## src/rtl/dyn_partition_fixpoint_monitor.sv

```systemverilog
// Reference-model checker for NCH dynamically partitioned W-bit counters. One observed
// transition is validated per handshake; the first divergence halts it and returns to the all-zero fixpoint are counted.
module dyn_partition_fixpoint_monitor #(
  parameter int NCH  = 2,
  parameter int W    = 3,
  parameter int SELW = 2,
  parameter int MODE = 0
) (
  input  logic             clk,
  input  logic             rst_n,
  input  logic             obs_valid,
  output logic             obs_ready,
  input  logic [NCH*W-1:0] obs_cnt,
  input  logic [SELW-1:0]  obs_sel,
  output logic             chk_done,
  output logic             chk_ok,
  output logic             err_sticky,
  output logic [15:0]      err_index,
  output logic [15:0]      wrap_count
);

  typedef enum logic [1:0] {
    ST_INIT  = 2'd0,
    ST_RUN   = 2'd1,
    ST_CHECK = 2'd2,
    ST_HALT  = 2'd3
  } state_t;

  // One extra bit so NCH == 2^SELW does not fold to zero.
  localparam logic [SELW:0] NCH_W = (SELW+1)'(NCH);

  state_t            state_r;
  state_t            next_state_s;
  logic              obs_ready_r;
  logic              chk_done_r;
  logic              chk_ok_r;
  logic              err_sticky_r;
  logic [15:0]       err_index_r;
  logic [15:0]       wrap_count_r;
  logic [15:0]       obs_idx_r;
  logic [NCH*W-1:0]  cap_cnt_r;
  logic [SELW-1:0]   cap_sel_r;
  logic              init_chk_r;
  logic [NCH*W-1:0]  model_cnt_r;
  logic [SELW-1:0]   model_sel_r;

  logic              accept_s;
  logic [NCH*W-1:0]  pred_cnt_s;
  logic [SELW-1:0]   pred_sel_s;
  logic              sel_bad_s;
  logic              match_s;
  logic              wrap_hit_s;

  function automatic logic [15:0] sat_inc16(input logic [15:0] v);
    if (v == 16'hFFFF) begin
      return v;
    end else begin
      return v + 16'd1;
    end
  endfunction

  assign accept_s = obs_valid & obs_ready_r;

  // Expected next state of the reference model for the captured observation.
  always_comb begin
    pred_cnt_s = model_cnt_r;
    pred_sel_s = model_sel_r;
    sel_bad_s  = 1'b0;
    if (init_chk_r) begin
      pred_cnt_s = '0;
      pred_sel_s = '0;
    end else begin
      for (int i = 0; i < NCH; i++) begin
        if (model_sel_r == SELW'(i)) begin
          pred_cnt_s[i*W +: W] = model_cnt_r[i*W +: W] + W'(1);
        end else begin
          pred_cnt_s[i*W +: W] = model_cnt_r[i*W +: W];
        end
      end
      if (MODE == 0) begin
        if (model_sel_r == SELW'(NCH-1)) begin
          pred_sel_s = '0;
        end else begin
          pred_sel_s = model_sel_r + SELW'(1);
        end
      end else begin
        if ({1'b0, cap_sel_r} < NCH_W) begin
          pred_sel_s = cap_sel_r;
        end else begin
          pred_sel_s = model_sel_r;
          sel_bad_s  = 1'b1;
        end
      end
    end
  end

  // Compare capture against prediction and detect a return to the fixpoint.
  always_comb begin
    match_s    = !sel_bad_s && (cap_cnt_r == pred_cnt_s) && (cap_sel_r == pred_sel_s);
    wrap_hit_s = !init_chk_r && (pred_cnt_s == '0) && (pred_sel_s == '0);
  end

  // Next-state logic for the INIT/RUN/CHECK/HALT controller.
  always_comb begin
    next_state_s = state_r;
    case (state_r)
      ST_INIT: begin
        if (accept_s) begin
          next_state_s = ST_CHECK;
        end else begin
          next_state_s = ST_INIT;
        end
      end
      ST_RUN: begin
        if (accept_s) begin
          next_state_s = ST_CHECK;
        end else begin
          next_state_s = ST_RUN;
        end
      end
      ST_CHECK: begin
        if (match_s) begin
          next_state_s = ST_RUN;
        end else begin
          next_state_s = ST_HALT;
        end
      end
      ST_HALT: next_state_s = ST_HALT;
      default: next_state_s = ST_HALT;
    endcase
  end

  // State register, capture, model update and registered result outputs.
  always_ff @(posedge clk or negedge rst_n) begin
    if (!rst_n) begin
      state_r      <= ST_INIT;
      obs_ready_r  <= 1'b0;
      chk_done_r   <= 1'b0;
      chk_ok_r     <= 1'b0;
      err_sticky_r <= 1'b0;
      err_index_r  <= 16'd0;
      wrap_count_r <= 16'd0;
      obs_idx_r    <= 16'd0;
      cap_cnt_r    <= '0;
      cap_sel_r    <= '0;
      init_chk_r   <= 1'b0;
      model_cnt_r  <= '0;
      model_sel_r  <= '0;
    end else begin
      state_r     <= next_state_s;
      obs_ready_r <= (next_state_s == ST_INIT) || (next_state_s == ST_RUN);
      chk_done_r  <= 1'b0;
      if (accept_s) begin
        cap_cnt_r  <= obs_cnt;
        cap_sel_r  <= obs_sel;
        init_chk_r <= (state_r == ST_INIT);
      end
      if (state_r == ST_CHECK) begin
        chk_done_r <= 1'b1;
        chk_ok_r   <= match_s;
        if (match_s) begin
          model_cnt_r <= pred_cnt_s;
          model_sel_r <= pred_sel_s;
          obs_idx_r   <= sat_inc16(obs_idx_r);
          if (wrap_hit_s) begin
            wrap_count_r <= sat_inc16(wrap_count_r);
          end
        end else begin
          err_sticky_r <= 1'b1;
          err_index_r  <= obs_idx_r;
        end
      end
    end
  end

  assign obs_ready  = obs_ready_r;
  assign chk_done   = chk_done_r;
  assign chk_ok     = chk_ok_r;
  assign err_sticky = err_sticky_r;
  assign err_index  = err_index_r;
  assign wrap_count = wrap_count_r;

endmodule

```

## config.mk

```make
export PLATFORM = asap7
export DESIGN_NAME = dyn_partition_fixpoint_monitor
export DESIGN_NICKNAME = d
export VERILOG_FILES = /design/src/rtl/dyn_partition_fixpoint_monitor.sv
export SDC_FILE = /design/constraint.sdc
export NUM_CORES = 1
export LEC_CHECK = 0
export BUFFER_PORTS_ARGS = -buffer_cell BUFx2_ASAP7_75t_R
export CAP_MARGIN = 20
export CORE_MARGIN = 1
export CORE_UTILIZATION = 42
export CORNER = WC
export CTS_CLUSTER_SIZE = 28
export DETAILED_ROUTE_END_ITERATION = 10
export GPL_TIMING_DRIVEN = 0
export PLACE_DENSITY_LB_ADDON = 0.12
export SKIP_CTS_REPAIR_TIMING = 1
export SLEW_MARGIN = 20
export SYNTH_ARGS = -nofsm -noshare
export SYNTH_HDL_FRONTEND = slang
export SYNTH_SLANG_ARGS = --single-unit
```

## constraint.sdc

```tcl
# times in ps, capacitances in fF
create_clock -name clk -period 510 [get_ports clk]
set_input_delay 51 -clock clk [delete_from_list [all_inputs] [get_ports clk]]
set_output_delay 51 -clock clk [all_outputs]
set_load 3 [all_outputs]
```

==> results.sh, run 1 <==
export IMPL_outcome="finished, violations left"
export IMPL_violations="negative setup slack"
export IMPL_place_hpwl_um=718
export IMPL_powerDensity_nw_per_um2=2250
export IMPL_min_delay_start="obs_cnt[1]"
export IMPL_critPathKind="reg -> reg"
export IMPL_timing_final_crit_share_pct=109
export IMPL_final_common_cell="BUFx2"
export IMPL_root_buffer="BUFx4"
export IMPL_post_route_min_period_ps=558
export IMPL_overflow=0
export IMPL_fin_ws_ps=-47.8
export IMPL_reg2reg_depth=8
export IMPL_io_buffers=46
export IMPL_start_util_pct=42.7
export IMPL_row_count=42
export IMPL_cts_tree="built"
export IMPL_final_cell_mix="85 x BUFx2, 71 x DFFASRHQNx1, 71 x TIEHIx1"
export IMPL_io_pins=47
export IMPL_grt_max_degree=32
export IMPL_grt_pass1_vias=3376
export IMPL_syn_avg_cell_area_um2=0.150
export IMPL_start_kind="register"
export IMPL_drcViolationCount=0
export IMPL_gp_congestion=0.520
export IMPL_synthAdderAreaFrac_pct=0
export IMPL_setup_viol=57
export IMPL_rr_endpoint="wrap_count[8]"
export IMPL_synth_distinct_cells=33
export IMPL_grt_pass1_wl_um=1630
export IMPL_final_area_um2=70.0
export IMPL_vias=3750
export IMPL_holdPathStages=3
export IMPL_clk_path_buf_depth=2
export IMPL_wl_um=1010
export IMPL_antennaDiodeCount=0
export IMPL_worst_slew_pin_slew_ps=139
export IMPL_synth_compound_area_share_pct=14.6
export IMPL_cp_end_kind="register"
export IMPL_viasPerCell=6.02
export IMPL_utilization_pct=54.2
export IMPL_cp_required_ps=568
export IMPL_ir_drop_mv=0.978
export IMPL_dp_slack_ps=-70.3
export IMPL_cts_buffers=9
export IMPL_fp_dieW_um=13.5
export IMPL_ant_nets=0
export IMPL_drt_iter0_markers=51
export IMPL_synth_simple_area_share_pct=19.6
export IMPL_r2r_start="model_sel_r[0]"
export IMPL_drive_gt1_share_pct=34.5
export IMPL_netlist_area_um2=55.2
export IMPL_syn_to_final_growth_pct=26.7
export IMPL_numClockSinks=71
export IMPL_power_w=0.000158
export IMPL_synthCells=367
export IMPL_synth_xor_area_share_pct=8.87
export IMPL_critPathLaunch="model_sel_r[0]"
export IMPL_drv_cap=0
export IMPL_synth_comb_area_leader="simple AND/OR/NAND/NOR gates"
export IMPL_ys_ff_latch=71
export IMPL_hold_viol_final=0
export IMPL_arrival_ps=615
export IMPL_wl_per_cell_um=1.63
export IMPL_clk_latency_ps=92
export IMPL_seq_area_frac_synth_pct=48.7
export IMPL_leakage_nw=897
export IMPL_slew_headroom_pct=56.5
export IMPL_critPathMaxFanout=9
export IMPL_cts_clk_slew_worst_paths_ps=31
export IMPL_rsz0062_at_grt="true"
export IMPL_hold_worst_slack_ps=7.46
export IMPL_max_clock_freq_ghz=1.79
export IMPL_place_area_um2=64.9
export IMPL_grtUsageTotal_pct=7.11
export IMPL_fp_dieArea_um2=181
export IMPL_die_y_um=13.5
export IMPL_cts_max_level=3
export IMPL_synth_warning_count=1
export IMPL_r2r_slack_ps=-48
export IMPL_fin_nets=546
export IMPL_core_area_um2=129
export IMPL_whs_endpoint="cap_cnt_r[1]"
export IMPL_slew_violations=0
export IMPL_skew_ps=6.95
export IMPL_hp_class="in -> reg"
export IMPL_drtPass1Iterations=3
final cells by class:
cell class / count / area [µm²]
fill: 704 / 59.2
sequential: 71 / 26.9
multi-input combinational: 215 / 24.3
timing repair buffer: 87 / 7.01
tie: 71 / 3.11
inverter: 66 / 2.95
tap: 84 / 2.45
buffer: 14 / 1.90
clock buffer: 14 / 1.28
clock inverter: 1 / 0.0729
power by group:
group | switching [W] | internal [W]
sequential | 0 | 0.0000737
clock | 0.0000416 | 0.0000328
combinational | 0.00000605 | 0.00000260
metal layers:
metal / up-vias / track usage (%) / wire (µm)
M7: - / 0 / 0
M6: 0 / 0 / 0
M5: 0 / 3.02 / 33
M4: 31 / 2.52 / 71
M3: 153 / 13.5 / 481
M2: 2115 / 16.0 / 427
M1: 1451 / - / -
critical path: stages, from the launching register on:
cell and delay (ps):
DFFASRHQNx1 117, BUFx6f 48, OA31x2 38, OR3x1 62, XNOR2x2 56, AND5x2 76, BUFx3 40, AND4x1 53
XNOR2x1 35
cells in the mapped netlist (all sizes together):
library cell  number  area [µm²]
AND3              24        2.11
XNOR2             27        4.58
XOR2               2       0.321
OR3               16        1.40
NAND2             12        1.05
NOR2              17        1.55
INV               66        2.89
BUF               14        1.59
OR5                3       0.350
OR4                7       0.714
AND5               6       0.875
OA31               3       0.656
OAI21              5       0.583
TIEHI              1      0.0437
DFFASRHQN         71        26.9
OA211              1       0.117
AOI21             16        1.87
AO31               1       0.233
OA21              27        2.76
AOI211             1       0.175
OR2                5       0.437
AND4              13        1.33
AO21              19        1.68
AND2               8       0.700
NAND3              2       0.321
cell families after synthesis:
| logic type | after synthesis |
|---|---|
| and+or+nand+nor | 113 |
| buffers and inverters | 80 |
| other | 1 |
| DFF | 71 |
| xor gates and xnor gates | 29 |
| AOI/OAI and AO/OA | 73 |
how the worst max path moves through the flow:
| stage | cells after the start | end |
|---|---|---|
| 2_1_floorplan | 9 | wrap_count[1] |
| 3_3_place_gp | 9 | obs_idx_r[4] |
| 3_5_place_dp | 9 | obs_idx_r[4] |
| 4_1_cts | 9 | obs_idx_r[4] |
| 5_1_grt | 9 | wrap_count[8] |
| 6_report | 8 | wrap_count[8] |
flip-flops by register name (all words and copies together), names as in the netlist:
| name | cells |
|---|---|
| cap_cnt_r | 6 |
| cap_sel_r | 2 |
| chk_done | 1 |
| chk_ok | 1 |
| err_index | 16 |
| err_sticky | 1 |
| init_chk_r | 1 |
| model_cnt_r | 6 |
| model_sel_r | 2 |
| obs_idx_r | 16 |
| obs_ready | 1 |
| state_r | 2 |
| wrap_count | 16 |
per-stage QoR:
step,cells,TNS (ps)
2_1_floorplan,437,-574
5_1_grt,623,-2203
3_3_place_gp,567,-2469
4_1_cts,584,-2812
6_report,623,-1535
3_5_place_dp,569,-2641
Power figures use the tool's default switching activity.
==> run 2: changes to the inputs <==
--- a/config.mk
+++ b/config.mk
@@ -5,6 +5,7 @@
 export SDC_FILE = /design/constraint.sdc
 export NUM_CORES = 1
 export LEC_CHECK = 0
+export ABC_AREA = 1
 export BUFFER_PORTS_ARGS = -buffer_cell BUFx2_ASAP7_75t_R
 export CAP_MARGIN = 20
 export CORE_MARGIN = 1
@@ -13,7 +14,7 @@
 export CTS_CLUSTER_SIZE = 28
 export DETAILED_ROUTE_END_ITERATION = 10
 export GPL_TIMING_DRIVEN = 0
-export PLACE_DENSITY_LB_ADDON = 0.12
+export PLACE_DENSITY_LB_ADDON = 0.25
 export SKIP_CTS_REPAIR_TIMING = 1
 export SLEW_MARGIN = 20
 export SYNTH_ARGS = -nofsm -noshare
==> constraint.sdc (replaced) <==
# times in ps, capacitances in fF
create_clock -name clk -period 555 [get_ports clk]
set_input_delay 55.5 -clock clk [delete_from_list [all_inputs] [get_ports clk]]
set_output_delay 55.5 -clock clk [all_outputs]
set_load 3 [all_outputs]
==> run 2 against run 1 <==
  * The run now ends clean
  * Core utilization down 1.4 points
  * Register-to-register slack better by 57 ps
  * Sequential power down 11%
  * Sequential share of layout area down 5.7 points
  * Maximum frequency up 2.3%
  * Combinational power down 5.3%
  * Non-clock buffer count down 3
==> results.sh, run 2 <==
export IMPL_cts_buffers=9
export IMPL_place_area_um2=76.5
export IMPL_synth_distinct_cells=31
export IMPL_cts_clk_slew_worst_paths_ps=35
export IMPL_layoutNonFillerInstCount=738
export IMPL_slew_violations=0
export IMPL_synthArstFlopShare_pct=100
export IMPL_ant_nets=0
export IMPL_rsz0062_at_grt="true"
export IMPL_start_kind="register"
export IMPL_r2r_slack_ps=10
export IMPL_io_buffers=46
export IMPL_root_buffer="BUFx4"
export IMPL_grtUsageTotal_pct=6.70
export IMPL_cp_required_ps=621
export IMPL_timing_final_crit_share_pct=98.3
export IMPL_netlist_area_leader_share_pct=40.3
export IMPL_hp_class="in -> reg"
export IMPL_fp_dieW_um=14.6
export IMPL_grt_pass1_wl_um=1840
export IMPL_min_delay_start="obs_cnt[0]"
export IMPL_arrival_ps=611
export IMPL_core_area_um2=156
export IMPL_whs_endpoint="cap_cnt_r[0]"
export IMPL_netlist_area_um2=66.7
export IMPL_dp_cells=684
export IMPL_gp_congestion=0.528
export IMPL_cts_max_level=3
export IMPL_io_pins=47
export IMPL_worst_slew_pin_slew_ps=120
export IMPL_final_common_cell="INVx1"
export IMPL_critPathTopFamily="buffers and inverters"
export IMPL_synth_common_cells="92 x INVx1, 71 x DFFASRHQNx1, 55 x NOR2x1"
export IMPL_synth_area_leader_cell="DFFASRHQNx1"
export IMPL_reg2reg_depth=14
export IMPL_start_util_pct=42.9
export IMPL_wl_per_cell_um=1.53
export IMPL_cp_end_kind="register"
export IMPL_final_cell_mix="88 x INVx1, 73 x BUFx2, 71 x DFFASRHQNx1, 71 x TIEHIx1, 55 x NOR2x1"
export IMPL_critPathMaxFanout=7
export IMPL_drtPass1Iterations=4
export IMPL_synthCells=474
export IMPL_cpMostUsedCell="NOR2x2"
export IMPL_holdPathStages=3
export IMPL_grt_max_degree=32
export IMPL_r2r_start="model_sel_r[1]"
export IMPL_drv_cap=0
export IMPL_post_route_min_period_ps=545
export IMPL_drive_gt1_share_pct=31.6
export IMPL_clk_latency_ps=95
export IMPL_fillCellCount=879
export IMPL_seq_area_frac_synth_pct=40.3
export IMPL_skew_ps=7.35
export IMPL_fp_dieArea_um2=213
export IMPL_clk_path_buf_depth=2
export IMPL_ys_ff_latch=71
export IMPL_cp_slowest_cell="DFFASRHQNx1"
export IMPL_critPathKind="reg -> reg"
export IMPL_hold_viol_final=0
export IMPL_ir_drop_mv=0.881
export IMPL_grt_pass1_vias=4022
export IMPL_setup_viol=0
export IMPL_critPathMaxStageDelay_ps=97
export IMPL_cp_num_cells=14
export IMPL_final_area_um2=82.0
export IMPL_viasPerCell=5.81
export IMPL_slew_headroom_pct=62.5
export IMPL_rr_endpoint="err_index[14]"
export IMPL_powerDensity_nw_per_um2=1860
export IMPL_wl_um=1130
export IMPL_syn_avg_cell_area_um2=0.141
export IMPL_numClockSinks=71
export IMPL_die_y_um=14.6
export IMPL_critical_path_buf_inv_count=5
export IMPL_cts_tree="built"
export IMPL_vias=4290
export IMPL_antennaDiodeCount=0
export IMPL_yosys_most_used_dff="DFFASRHQNx1"
export IMPL_place_hpwl_um=848
export IMPL_max_clock_freq_ghz=1.83
export IMPL_row_count=46
export IMPL_synth_most_common_cell="INVx1"
export IMPL_ys_top_cells_by_area="DFFASRHQNx1 40%, NOR2x1 7.2%, OAI21x1 7.2%"
export IMPL_crit_chain="BUFx12 > INVx8 > NOR2x2 > INVx3 > AOI21x1 > OAI21x1 > BUFx3 > XOR2x2 > NAND2x2 > NOR2x2 > NOR2x2 > BUFx6f > NAND2x2 > OA21x2"
export IMPL_drt_iter0_markers=91
export IMPL_drcViolationCount=0
export IMPL_outcome="completed"
export IMPL_fin_nets=652
export IMPL_syn_to_final_growth_pct=22.9
export IMPL_overflow=0
export IMPL_synth_warning_count=1
export IMPL_leakage_nw=1030
## run 2: through the flow
stage	setup WS, ps	total power [W]	setup TNS, ps	utilization, %	hold slack, ps
after global placement	-11.1	0.0000749	-13.9	48.7	81.4
after global routing	-9.69	0.000160	-102	52.7	1.51
final	9.68	0.000153	0	52.7	8.52
after floorplan	20.7	0.0000715	0	-	27.3
after CTS	-23.2	0.000154	-71.4	50.2	-37.0
after detailed placement	-14.0	0.0000761	-29.4	49.2	75.3
## run 2: cell type report
type,count,area (µm²),area share [%]
Clock inverter,6,0.539,0.658
Timing Repair Buffer,85,7.06,8.60
Sequential cell,71,26.9,32.8
Buffer,13,2.01,2.45
Inverter,100,4.71,5.74
Multi-Input combinational cell,289,33.9,41.3
Tie cell,71,3.11,3.79
Timing Repair inverter,1,0.0583,0.0711
Tap cell,92,2.68,3.27
Clock buffer,10,1.09,1.33
## run 2: kinds of logic after synthesis
group / synth area share (%)
AOI/OAI and AO/OA: 17.1
xor gates and xnor gates: 5.57
buffers and inverters: 9.77
DFF: 40.3
other: 0.0655
and+or+nand+nor: 27.2
## run 2: worst min-delay path, delay by kind of cell
kind | cells | cell delay, ps
AOI/OAI and AO/OA | 1 | 26
and+or+nand+nor | 1 | 23
buffers and inverters | 1 | 23
## run 2: how the worst max path moves through the flow
stage	start	end	slack, ps
floorplan	model_sel_r[1]	wrap_count[0]	21
global placement	model_sel_r[1]	wrap_count[0]	-11
detailed placement	model_sel_r[1]	wrap_count[0]	-14
CTS	model_sel_r[1]	wrap_count[0]	-23
global route	model_sel_r[1]	obs_idx_r[1]	-10
finish	model_sel_r[1]	err_index[14]	10
## run 2: metal layers
metal	GRT usage [%]	wire, µm	vias up
M2	14.6	448	2370
M3	13.5	567	159
M4	1.53	69	44
M7	0	0	-
M6	0	0	0
M1	-	-	1717
M5	3.04	45	0
## run 2: report_power, final
part	leakage, nW	internal [W]	switching, W	total [W]
clock network	27.0	0.0000322	0.0000456	0.0000778
logic	874	0.00000239	0.00000562	0.00000889
registers	133	0.0000659	0	0.0000660
total	1030	0.000100	0.0000512	0.000153
